## src/rtl/frame_capture.sv

```systemverilog
// frame_capture: single-frame capture engine between the VGA timing
// controller and the frame-buffer SRAM write port. After a settle period a
// rising capture request arms the block; the next frame marker starts a
// one-frame windowed write to memory, and the display stays frozen until the
// request is released.
module frame_capture #(
  parameter int H_START       = 144,
  parameter int V_START       = 35,
  parameter int H_RES         = 640,
  parameter int V_RES         = 480,
  parameter int FRAME_X       = 143,
  parameter int FRAME_Y       = 34,
  parameter int SETTLE_FRAMES = 300,
  parameter int ADDR_W        = 20
) (
  input  logic              iCLK,
  input  logic              iRST_N,
  input  logic [9:0]        iRed,
  input  logic [9:0]        iGreen,
  input  logic [9:0]        iBlue,
  input  logic [12:0]       iX,
  input  logic [12:0]       iY,
  input  logic              iStart,
  input  logic [1:0]        iMode,
  output logic [ADDR_W-1:0] oMemAddr,
  output logic [15:0]       oMemData,
  output logic              oMemWE,
  output logic              oStopCapture,
  output logic              oReady,
  output logic              oLed,
  output logic              oBusy
);

  typedef enum logic [2:0] {SETTLE, IDLE, ARMED, CAPTURE, DONE} state_t;

  localparam logic [12:0] MK_X     = 13'(FRAME_X);
  localparam logic [12:0] MK_Y     = 13'(FRAME_Y);
  localparam logic [12:0] X_LO     = 13'(H_START);
  localparam logic [12:0] X_HI     = 13'(H_START + H_RES);
  localparam logic [12:0] Y_LO     = 13'(V_START);
  localparam logic [12:0] Y_HI     = 13'(V_START + V_RES);
  localparam logic [15:0] SETTLE_N = 16'(SETTLE_FRAMES);
  // Wide enough for a full 13-bit line offset times the line width.
  localparam int          CALC_W   = ADDR_W + 14;

  state_t              state, state_nxt;
  logic                mk_hit, mk_prev, mk;
  logic                start_prev, start_rise;
  logic [15:0]         frame_cnt;
  logic                settle_done;
  logic [1:0]          mode_q;
  logic                in_window, we;
  logic [CALC_W-1:0]   x_off, y_off, lin_addr;
  logic [ADDR_W-1:0]   addr_nxt;
  logic                unused_bits;

  // Map one pixel into the selected 16-bit memory word.
  function automatic logic [15:0] fmt_pixel(input logic [1:0] m,
                                            input logic [9:0] r,
                                            input logic [7:0] g8,
                                            input logic [7:0] b8);
    logic [9:0] grey_sum;
    grey_sum = {2'b00, r[9:2]} + {1'b0, g8, 1'b0} + {2'b00, b8};
    case (m)
      2'b00:   return {6'b0, r};
      2'b01:   return {r[9:5], g8[7:2], b8[7:3]};
      2'b10:   return {8'b0, grey_sum[9:2]};
      default: return {8'b0, g8};
    endcase
  endfunction

  // A marker held for several cycles yields a single one-cycle mk.
  assign mk_hit     = (iX == MK_X) && (iY == MK_Y);
  assign mk         = mk_hit && !mk_prev;
  assign start_rise = iStart && !start_prev;

  assign settle_done = (frame_cnt >= SETTLE_N) ||
                       (mk && ((frame_cnt + 16'd1) >= SETTLE_N));

  assign in_window = (iX >= X_LO) && (iX < X_HI) && (iY >= Y_LO) && (iY < Y_HI);
  assign x_off     = CALC_W'(iX) - CALC_W'(X_LO);
  assign y_off     = CALC_W'(iY) - CALC_W'(Y_LO);
  assign lin_addr  = y_off * CALC_W'(H_RES) + x_off;
  assign addr_nxt  = lin_addr[ADDR_W-1:0];

  assign unused_bits = ^{iGreen[1:0], iBlue[1:0], lin_addr[CALC_W-1:ADDR_W]};

  // Edge-detect registers for the marker and the capture request.
  always_ff @(posedge iCLK or negedge iRST_N) begin
    if (!iRST_N) begin
      mk_prev    <= 1'b0;
      start_prev <= 1'b0;
    end else begin
      mk_prev    <= mk_hit;
      start_prev <= iStart;
    end
  end

  // Settle frame counter, saturating at the settle target.
  always_ff @(posedge iCLK or negedge iRST_N) begin
    if (!iRST_N)
      frame_cnt <= 16'd0;
    else if (state == SETTLE && mk && frame_cnt < SETTLE_N)
      frame_cnt <= frame_cnt + 16'd1;
  end

  // Pixel format is frozen at the arming edge.
  always_ff @(posedge iCLK or negedge iRST_N) begin
    if (!iRST_N)
      mode_q <= 2'b00;
    else if (state == IDLE && start_rise)
      mode_q <= iMode;
  end

  // State register.
  always_ff @(posedge iCLK or negedge iRST_N) begin
    if (!iRST_N)
      state <= SETTLE;
    else
      state <= state_nxt;
  end

  // Next-state, write strobe and status outputs; a falling request always
  // takes priority over a marker.
  always_comb begin
    state_nxt    = state;
    we           = 1'b0;
    oStopCapture = 1'b0;
    oReady       = 1'b0;
    oLed         = 1'b1;
    oBusy        = 1'b0;
    case (state)
      SETTLE: begin
        oLed = 1'b0;
        if (settle_done) state_nxt = IDLE;
      end
      IDLE: begin
        if (start_rise) state_nxt = ARMED;
      end
      ARMED: begin
        oBusy = 1'b1;
        if (!iStart) begin
          state_nxt = IDLE;
        end else if (mk) begin
          state_nxt = CAPTURE;
          we        = in_window;
        end
      end
      CAPTURE: begin
        oBusy        = 1'b1;
        oStopCapture = 1'b1;
        if (!iStart)  state_nxt = IDLE;
        else if (mk)  state_nxt = DONE;
        else          we = in_window;
      end
      DONE: begin
        oStopCapture = 1'b1;
        oReady       = 1'b1;
        if (!iStart) state_nxt = IDLE;
      end
      default: begin
        oLed      = 1'b0;
        state_nxt = SETTLE;
      end
    endcase
  end

  // Registered write port; address and data hold while no write is issued.
  always_ff @(posedge iCLK or negedge iRST_N) begin
    if (!iRST_N) begin
      oMemWE   <= 1'b0;
      oMemAddr <= '0;
      oMemData <= 16'd0;
    end else begin
      oMemWE <= we;
      if (we) begin
        oMemAddr <= addr_nxt;
        oMemData <= fmt_pixel(mode_q, iRed, iGreen[9:2], iBlue[9:2]);
      end
    end
  end

endmodule

```

## config.mk

```make
export PLATFORM = ihp-sg13g2
export DESIGN_NAME = frame_capture
export DESIGN_NICKNAME = d
export VERILOG_FILES = /design/src/rtl/frame_capture.sv
export SDC_FILE = /design/constraint.sdc
export NUM_CORES = 1
export LEC_CHECK = 0
export ABC_CLOCK_PERIOD_IN_PS = 2200
export BUFFER_PORTS_ARGS = -buffer_cell sg13g2_buf_4
export CORE_MARGIN = 25
export CORE_UTILIZATION = 54
export CTS_CLUSTER_DIAMETER = 150
export DETAILED_ROUTE_END_ITERATION = 10
export GPL_TIMING_DRIVEN = 0
export PLACE_DENSITY = 0.82
export SYNTH_ARGS = -nofsm -noshare
export SYNTH_HDL_FRONTEND = slang
export SYNTH_SLANG_ARGS = --single-unit
```

## constraint.sdc

```tcl
create_clock -name iCLK -period 2.2 [get_ports iCLK]
set_clock_uncertainty 0.15 [all_clocks]
set_input_delay 0.33 -clock iCLK [delete_from_list [all_inputs] [get_ports iCLK]]
set_output_delay 0.33 -clock iCLK [all_outputs]
set_load 0.01 [all_outputs]
```

==> results.py, run 1 <==
metrics = {
    "outcome": {
        "status": "finished with violations",
        "violations": "fanout limit, setup timing",
    },
    "setup_path": {
        "crit_slowest_cell": "a221oi_1",
        "ff2ff_setup_slack_ps": 250,
        "cp_cell_sequence": "buf_4 -> buf_2 -> buf_4 -> buf_2 -> buf_4 -> xnor2_1 -> buf_2 -> nor2_1 -> o21ai_1 -> buf_2 -> a221oi_1 -> a21o_1 -> or2_1 -> a221oi_1 -> mux2_1 -> a21o_1",
        "critPathCaptureType": "register",
        "endpoint": "oMemAddr[15]",
        "worstPathMaxFanout": 8,
        "cp_data_arrival_time_ps": 2240,
        "reg2reg_depth": 12,
        "critPathLaunchType": "input pin",
        "cp_common_cell": "buf_2",
        "cpPeakStageDelay_ps": 220,
        "cp.required_ps": 2220,
        "crit_start": "iY[2]",
        "r2r-end": "oMemData[15]",
        "critical_path_class": "input pin to register",
        "rr_startpoint": "state[2]",
    },
    "detailed_routing": {
        "drc": 0,
        "first_pass_iters": 5,
        "wirelength_microns": 26300,
        "wl_per_cell_microns": 26.1,
        "route.antenna.remaining_nets": 0,
        "avgViaCountPerCell": 6.55,
        "drt_iter0_markers": 514,
        "vias": 6582,
    },
    "yosys": {
        "synth_xor_area_share_pct": 8.76,
        "synthSimpleGateAreaFrac_pct": 30.8,
        "synthMuxAreaShare_pct": 6.09,
        "synth_cell_types": 35,
        "synthCells": 806,
        "synth_fp_nets": 867,
        "ys_ff_latch": 60,
        "synth_compound_area_share_pct": 17.7,
        "syn_area_sq_mm": 0.0106,
        "synth.avg_cell_area_sq_um": 13.2,
        "ys_warn_count": 1,
        "ys_seq_area_share_pct": 27.7,
        "synth_top_flop_cell": "dfrbpq_1",
        "synth_comb_area_leader": "simple AND/OR/NAND/NOR gates",
    },
    "pwr": {
        "pwr_density_cell_mw_per_mm2": 315,
        "peakVddDrop_uv": 6970,
        "p_leak_nw": 434,
        "seq_power_share_pct": 36.2,
        "total_power_mw": 4.34,
        "sw_frac_of_total_pct": 24.9,
        "combPwrFrac_pct": 29.2,
        "power_frac_clock_pct": 34.6,
        "p_sw_mw": 1.08,
        "intPower_mw": 3.26,
    },
    "finish": {
        "syn_to_final_growth_pct": 30.0,
        "num_antenna_cells": 0,
        "layout-drive-gt1-share_pct": 19.5,
        "fillers": 877,
        "regArea_sq_mm": 0.00294,
        "final_area_sq_mm": 0.0138,
        "layout_common_cells": "buf_1 (101), buf_4 (98), nand2_1 (77)",
        "nets": 1064,
        "layout_commonest_cell": "buf_1",
        "multi_input_area_sq_mm": 0.00684,
    },
    "floorplanning": {
        "die_h_microns": 190,
        "nWellTaps": 0,
        "die_w_microns": 190,
        "start_util_pct": 56.0,
        "dieArea_sq_mm": 0.0361,
        "coreArea_sq_mm": 0.0189,
        "fp-row-count": 36,
        "ios": 102,
    },
    "timing": {
        "fin_ws_ps": -15.8,
        "slew_headroom_pct": 86.0,
        "rsz0062_at_grt": "true",
        "setup_viol": 1,
        "drv_slew": 0,
        "clock.fmax_mhz": 451,
        "period_minus_slack_ps": 2220,
        "finalHoldViolations": 0,
        "fin_tns_setup_ps": -15.8,
        "drv_fanout": 1,
        "whs_ps": 42.5,
        "finalCritPeriodShare_pct": 101,
        "tightest_slew_ps": 351,
    },
    "global_routing": {
        "grt_pass1_vias": 6302,
        "grt_pass1_wl_microns": 40300,
        "track_usage_pct": 9.35,
        "antenna_found_initial": 0,
        "grt_max_degree": 17,
        "grt_overflow": 0,
    },
    "hold_path": {
        "hold_class": "input pin to register",
    },
    "cts": {
        "cts_buffers": 17,
        "clockBufferDepth": 2,
        "root_buffer": "buf_8",
        "clock_sinks": 60,
        "ctsHtreeMaxLevel": 4,
        "worstSkewPairLatency_ps": 290,
        "cts_tree": "built",
        "clkTransAtPathRegs_ps": 30,
    },
    "place": {
        "dp_hpwl_microns": 19900,
        "gp_congestion": 0.547,
        "io_buffer_count": 80,
        "dpl_worst_slack_ps": -922,
        "placed_area_sq_mm": 0.0122,
    },
    "run": {
        "drv_cap": 0,
    },
}
[per-stage QoR]
stage                     std cells  utilization (%)
after floorplan                 806                -
after global placement          886             62.3
after detailed placement        946             64.5
after CTS                       985             70.1
after global routing           1005             72.7
final                          1005             72.7
[layout make-up]
class | count | area share, %
clock buffers | 17 | 5.44
inverters | 35 | 1.41
flip-flops and latches | 60 | 21.3
plain buffers | 72 | 5.89
repair buffers | 180 | 16.1
clock inverters | 4 | 0.158
multi-input cells | 637 | 49.6
[repair_timing]
action | in CTS | in global routing
hold endpoints to repair | 1 | 0
endpoints found under the setup margin | 48 | 36
gates resized for setup | 39 | 54
gates cloned | 0 | 0
hold buffers | 1 | 0
setup buffers | 17 | 24
pin swaps | 18 | 35
[flip-flops by register name, summed over array words and instances (netlist names)]
register and flops:
state 3, oMemData 16, oMemWE 1, mk_prev 1
frame_cnt 16, start_prev 1, mode_q 2, oMemAddr 20
[power by group through the flow]
stage	clock network (mW)	logic (mW)	registers (mW)
floorplan	0	0.825	1.58
global placement	0	1.11	1.58
detailed placement	0	1.16	1.58
CTS	1.52	1.20	1.57
global route	1.56	1.38	1.57
finish	1.50	1.27	1.57
[metal layers]
layer	GRT usage, %	up-vias	part of all wire (%)	wire (microns)
Metal1	-	3272	-	-
Metal2	24.0	3052	52	13600
Metal3	14.5	255	43	11400
Metal4	0	3	4.9	1290
Metal5	0	-	0.034	9
[worst min-delay path by stage]
| stage | slack, ps | endpoint | start | cells past startpoint |
|---|---|---|---|---|
| detailed placement | 120 | oMemAddr[19] | oMemAddr[19] | 1 |
| CTS | 30 | oMemAddr[4] | iX[4] | 2 |
| floorplan | 110 | frame_cnt[15] | frame_cnt[15] | 1 |
| global placement | 120 | frame_cnt[11] | frame_cnt[11] | 1 |
| global route | 30 | oMemAddr[4] | iX[4] | 2 |
| finish | 40 | oMemAddr[4] | iX[4] | 2 |
[kinds of logic after synthesis]
logic type	Yosys count
and+or+nand+nor	360
buffers and inverters	109
muxes	29
AOI/OAI and AO/OA	184
xor gates and xnor gates	64
DFF	60
[cell usage after synthesis (8+ instances only)]
| cell type | instances | area (sq um) |
|---|---|---|
| nand2_1 | 81 | 588 |
| o21ai_1 | 71 | 644 |
| nor2_1 | 63 | 457 |
| dfrbpq_1 | 60 | 2940 |
| a21oi_1 | 56 | 508 |
| xnor2_1 | 54 | 784 |
| buf_1 | 44 | 319 |
| nand3_1 | 35 | 318 |
| inv_1 | 34 | 185 |
| nor3_1 | 30 | 272 |
| nand2b_1 | 24 | 218 |
| mux2_1 | 23 | 417 |
| a21o_1 | 22 | 279 |
| and2_1 | 20 | 181 |
| nor4_1 | 20 | 218 |
| a22oi_1 | 18 | 195 |
| nand4_1 | 18 | 196 |
| buf_2 | 17 | 154 |
| or2_1 | 15 | 136 |
| a221oi_1 | 14 | 203 |
| nor2b_1 | 11 | 99.8 |
| or3_1 | 10 | 127 |
| xor2_1 | 10 | 145 |
| and4_1 | 9 | 131 |
| nand3b_1 | 9 | 114 |
| and3_1 | 8 | 102 |
| buf_4 | 8 | 116 |
[critical path, delay by kind of cell]
family                 cells  cell delay, ps
AND/OR/NAND/NOR            2             150
AO/OA/AOI/OAI              5             630
XOR/XNOR                   1             160
multiplexers               1             210
buffers and inverters      7             730
(Power assumes the default switching activity.)
==> inputs of run 2 (changes only) <==
--- a/config.mk
+++ b/config.mk
@@ -5,6 +5,7 @@
 export SDC_FILE = /design/constraint.sdc
 export NUM_CORES = 1
 export LEC_CHECK = 0
+export ABC_AREA = 0
 export ABC_CLOCK_PERIOD_IN_PS = 2200
 export BUFFER_PORTS_ARGS = -buffer_cell sg13g2_buf_4
 export CORE_MARGIN = 25
@@ -13,6 +14,7 @@
 export DETAILED_ROUTE_END_ITERATION = 10
 export GPL_TIMING_DRIVEN = 0
 export PLACE_DENSITY = 0.82
+export SKIP_LAST_GASP = 1
 export SYNTH_ARGS = -nofsm -noshare
 export SYNTH_HDL_FRONTEND = slang
 export SYNTH_SLANG_ARGS = --single-unit
==> results.py, run 2 (same netlist as run 1, synthesis figures left out) <==
metrics = {
    "outcome": {
        "status": "finished with violations",
        "violations": "fanout limit, setup timing",
    },
    "setup_path": {
        "critical_path_class": "input pin to register",
        "cp_cell_sequence": "buf_4 -> buf_2 -> buf_4 -> buf_2 -> buf_4 -> xnor2_1 -> buf_2 -> nor2_1 -> o21ai_1 -> buf_2 -> a221oi_1 -> a21o_1 -> or2_1 -> a221oi_1 -> mux2_1 -> a21o_1",
        "critPathCaptureType": "register",
        "reg2reg_depth": 12,
        "rr_startpoint": "state[2]",
        "r2r-end": "oMemData[15]",
        "ff2ff_setup_slack_ps": 260,
        "cp_common_cell": "buf_2",
        "cp_data_arrival_time_ps": 2240,
        "crit_slowest_cell": "a221oi_1",
        "worstPathMaxFanout": 8,
        "critPathLaunchType": "input pin",
        "cp.required_ps": 2220,
        "cpPeakStageDelay_ps": 220,
    },
    "finish": {
        "reg_top3": "oMemAddr x20, frame_cnt x16, oMemData x16",
        "layout_common_cells": "buf_1 (101), buf_4 (98), nand2_1 (77)",
        "syn_to_final_growth_pct": 30.0,
        "layout_commonest_cell": "buf_1",
        "multi_input_area_sq_mm": 0.00684,
        "fillers": 874,
        "regArea_sq_mm": 0.00294,
        "layout-drive-gt1-share_pct": 19.4,
        "nets": 1064,
        "regMostFlops": "oMemAddr",
        "largest_reg_flops": 20,
        "finish.utilization_pct": 72.7,
        "num_antenna_cells": 0,
    },
    "floorplanning": {
        "fp-row-count": 36,
        "start_util_pct": 56.0,
        "die_w_microns": 190,
        "dieArea_sq_mm": 0.0361,
        "ios": 102,
        "nWellTaps": 0,
        "die_h_microns": 190,
        "coreArea_sq_mm": 0.0189,
    },
    "detailed_routing": {
        "metal2Wirelength_microns": 13700,
        "route.metal4.wl_microns": 1260,
        "first_pass_iters": 5,
        "drt_iter0_markers": 549,
        "route.antenna.remaining_nets": 0,
        "wirelength_microns": 26200,
        "route.metal3.wl_microns": 11300,
        "vias": 6603,
        "drc": 0,
        "wl_per_cell_microns": 26.1,
        "avgViaCountPerCell": 6.57,
        "top_layer": "Metal5",
    },
    "global_routing": {
        "grt_max_degree": 17,
        "grt_pass1_vias": 6302,
        "track_usage_pct": 9.35,
        "antenna_found_initial": 0,
        "grt_pass1_wl_microns": 40300,
        "grt_overflow": 0,
    },
    "timing": {
        "tightest_slew_ps": 355,
        "slew_headroom_pct": 85.8,
        "whs_ps": 42.4,
        "drv_slew": 0,
        "setup_viol": 2,
        "fin_tns_setup_ps": -23.5,
        "rsz0062_at_grt": "true",
        "fin_ws_ps": -21.0,
        "finalCritPeriodShare_pct": 101,
        "clock.fmax_mhz": 450,
        "finalHoldViolations": 0,
        "period_minus_slack_ps": 2220,
        "drv_fanout": 1,
    },
    "hold_path": {
        "hold_depth": 2,
        "hold_class": "input pin to register",
        "hold-path-endpoint": "oMemAddr[4]",
        "holdCritStartpoint": "iX[4]",
    },
    "cts": {
        "cts_tree": "built",
        "ctsHtreeMaxLevel": 4,
        "worstSkewPairLatency_ps": 290,
        "clkTransAtPathRegs_ps": 30,
        "cts_buffers": 17,
        "clock_sinks": 60,
        "root_buffer": "buf_8",
        "clockBufferDepth": 2,
    },
    "pwr": {
        "p_leak_nw": 435,
        "peakVddDrop_uv": 6980,
        "total_power_mw": 4.34,
        "pwr_density_cell_mw_per_mm2": 315,
    },
    "place": {
        "io_buffer_count": 80,
        "dpl_worst_slack_ps": -922,
        "gp_congestion": 0.547,
        "dp_hpwl_microns": 19900,
    },
    "run": {
        "drv_cap": 0,
    },
}
-- run 2: cell count changes in the layout (fill, tap and decap cells not counted) --
cell | before | now
inv_2 | 2 | 1
inv_1 | 37 | 38
-- run 2: cell type report --
class / instances / area share, %
multi-input combinational: 637 / 49.6
sequential: 60 / 21.3
timing repair buffer: 180 / 16.1
buffer: 72 / 5.89
clock buffer: 17 / 5.44
inverter: 35 / 1.40
clock inverter: 4 / 0.158
-- run 2: worst max-delay path, delay by kind of cell --
family          cells  cell delay (ps)
compound gates      5              640
xor+xnor            1              160
simple gates        2              150
buf+inv             7              730
mux                 1              210
-- run 2: power by group --
group,switching (mW),total (mW),internal [mW]
clock network,0.412,1.50,1.09
logic,0.654,1.27,0.616
registers,0.0177,1.57,1.55
-- run 2: how the worst max path moves through the flow --
stage / cells after the start / startpoint / end / slack (ps)
finish: 16 / iY[2] / oMemAddr[15] / -20
global route: 17 / iY[2] / oMemAddr[17] / -80
CTS: 16 / iY[2] / oMemAddr[15] / 3
detailed placement: 18 / iY[3] / oMemAddr[19] / -920
global placement: 14 / iY[0] / oMemAddr[15] / -290
floorplan: 14 / iX[4] / oMemAddr[15] / 6
-- run 2: routing by layer --
metal / GRT usage, % / vias up
Metal5: 0 / -
Metal1: - / 3270
Metal4: 0 / 2
Metal3: 14.5 / 268
Metal2: 24.0 / 3063
-- run 2: through the flow --
step                      area [sq um]  std cells
after floorplan                  10600        806
after global placement           11800        886
after detailed placement         12200        946
after CTS                        13300        985
after global routing             13800       1005
final                            13800       1005
-- run 2: timing repair --
| item | CTS | global route |
|---|---|---|
| setup buffers | 17 | 24 |
| pin swaps | 18 | 35 |
| setup endpoints to repair | 48 | 36 |
| hold buffers | 1 | 0 |
| gates resized for setup | 39 | 53 |
| endpoints found under the hold margin | 1 | 0 |
==> inputs of run 3 (changes only) <==
--- a/config.mk
+++ b/config.mk
@@ -13,7 +13,7 @@
 export CTS_CLUSTER_DIAMETER = 150
 export DETAILED_ROUTE_END_ITERATION = 10
 export GPL_TIMING_DRIVEN = 0
-export PLACE_DENSITY = 0.82
+export PLACE_DENSITY = 0.79
 export SKIP_LAST_GASP = 1
 export SYNTH_ARGS = -nofsm -noshare
 export SYNTH_HDL_FRONTEND = slang
==> results.py, run 3 (same netlist as run 1, synthesis figures left out) <==
metrics = {
    "detailed_routing": {
        "drc": 0,
        "wirelength_microns": 27600,
        "wl_per_cell_microns": 27.2,
        "drt_iter0_markers": 645,
        "vias": 6836,
        "avgViaCountPerCell": 6.73,
        "first_pass_iters": 5,
        "route.antenna.remaining_nets": 0,
    },
    "timing": {
        "period_minus_slack_ps": 2140,
        "rsz0062_at_grt": "true",
        "setup_viol": 0,
        "drv_fanout": 1,
        "drv_slew": 0,
        "slew_headroom_pct": 85.8,
        "clock.fmax_mhz": 468,
        "tightest_slew_ps": 355,
        "fin_ws_ps": 61.4,
        "fin_tns_setup_ps": 0,
        "finalCritPeriodShare_pct": 97.2,
        "finalHoldViolations": 0,
    },
    "finish": {
        "regMostFlops": "oMemAddr",
        "layout_commonest_cell": "buf_1",
        "fillers": 862,
        "nets": 1075,
        "layout-drive-gt1-share_pct": 19.8,
        "reg_top3": "oMemAddr x20, frame_cnt x16, oMemData x16",
        "finish.utilization_pct": 73.3,
        "layout_common_cells": "buf_1 (113), buf_4 (99), nand2_1 (79)",
        "multi_input_area_sq_mm": 0.00687,
        "largest_reg_flops": 20,
        "num_antenna_cells": 0,
        "regArea_sq_mm": 0.00294,
        "syn_to_final_growth_pct": 30.9,
    },
    "pwr": {
        "pwr_density_cell_mw_per_mm2": 315,
        "peakVddDrop_uv": 13600,
        "p_leak_nw": 432,
    },
    "global_routing": {
        "grt_overflow": 0,
        "antenna_found_initial": 0,
        "grt_pass1_vias": 6392,
        "grt_max_degree": 17,
        "track_usage_pct": 9.64,
        "grt_pass1_wl_microns": 41400,
    },
    "setup_path": {
        "cp.required_ps": 2220,
        "critical_path_class": "input pin to register",
        "critPathCaptureType": "register",
        "worstPathMaxFanout": 7,
        "critPathLaunchType": "input pin",
        "cp_data_arrival_time_ps": 2160,
    },
    "floorplanning": {
        "die_w_microns": 190,
        "coreArea_sq_mm": 0.0189,
        "nWellTaps": 0,
        "fp-row-count": 36,
        "dieArea_sq_mm": 0.0361,
        "start_util_pct": 56.0,
        "ios": 102,
        "die_h_microns": 190,
    },
    "hold_path": {
        "hold_class": "input pin to register",
    },
    "place": {
        "dp_hpwl_microns": 21100,
        "gp_congestion": 0.542,
        "dpl_worst_slack_ps": -922,
        "io_buffer_count": 80,
    },
    "run": {
        "drv_cap": 0,
    },
    "cts": {
        "clkTransAtPathRegs_ps": 30,
        "ctsHtreeMaxLevel": 4,
        "worstSkewPairLatency_ps": 290,
        "clock_sinks": 60,
        "cts_tree": "built",
        "cts_buffers": 17,
        "clockBufferDepth": 2,
        "root_buffer": "buf_8",
    },
    "outcome": {
        "status": "finished with violations",
        "violations": "fanout limit",
    },
}
## run 3: cell count changes in the layout (fill, tap and decap cells not counted), moves of 2 or more
cell     change
nand2_2      -2
nand2_1      +2
buf_2        -2
buf_1       +12
nor2_2       +4
nor2_1       -4
## run 3: power by group
part           switching (mW)  internal, mW
sequential             0.0188          1.55
clock                   0.405          1.09
combinational           0.681         0.627
total                    1.10          3.27
## run 3: layer usage
metal | vias up | GRT usage (%) | wire length [microns]
Metal2 | 3143 | 26.1 | 14500
Metal3 | 400 | 13.7 | 11000
Metal4 | 3 | 0.246 | 2160
Metal1 | 3290 | - | -
Metal5 | - | 0 | 6
## run 3: worst paths after layout
path	start	to	slack [ps]	cells after the start
max in group asynchronous	iRST_N	mode_q[0]	1000	4
max	iY[0]	oMemAddr[15]	60	16
max reg2reg	state[2]	oMemData[11]	310	12
min	iX[4]	oMemAddr[4]	40	2
min reg2reg	oMemAddr[19]	oMemAddr[19]	120	1
min in group asynchronous	iRST_N	frame_cnt[8]	220	2
## run 3: layout make-up
cell class                 count  share of cell area, %
inverter                      35                   1.40
multi-input combinational    637                   49.5
timing repair buffer         191                   16.5
clock buffer                  17                   5.40
clock inverter                 4                  0.157
buffer                        72                   5.78
sequential                    60                   21.2
## run 3: critical path: stages
cell and delay, ps:
buf_16 60, buf_16 70, buf_16 70, buf_16 70
buf_16 70, nor4_2 130, or4_1 130, nand3b_1 130
a221oi_1 190, or2_1 130, xnor2_1 90, buf_2 120
nor2_2 50, a221oi_1 210, mux2_1 210, a21o_1 100
## run 3: per-stage QoR
stage          cell area (sq um)  instances  hold WS, ps  power (mW)
2_1_floorplan              10600        806          110        2.41
3_3_place_gp               11800        886          118        2.69
3_5_place_dp               12200        946          118        2.76
4_1_cts                    13300        988         22.7        4.29
5_1_grt                    13900       1016         38.6        4.54
6_report                   13900       1016         41.2        4.38
## run 3: repair_timing
| action | CTS | global route |
|---|---|---|
| endpoints found under the setup margin | 44 | 33 |
| endpoints found under the hold margin | 1 | 0 |
| gates resized for setup | 40 | 56 |
| hold buffers | 1 | 0 |
| pin swaps | 20 | 40 |
| setup buffers | 20 | 31 |
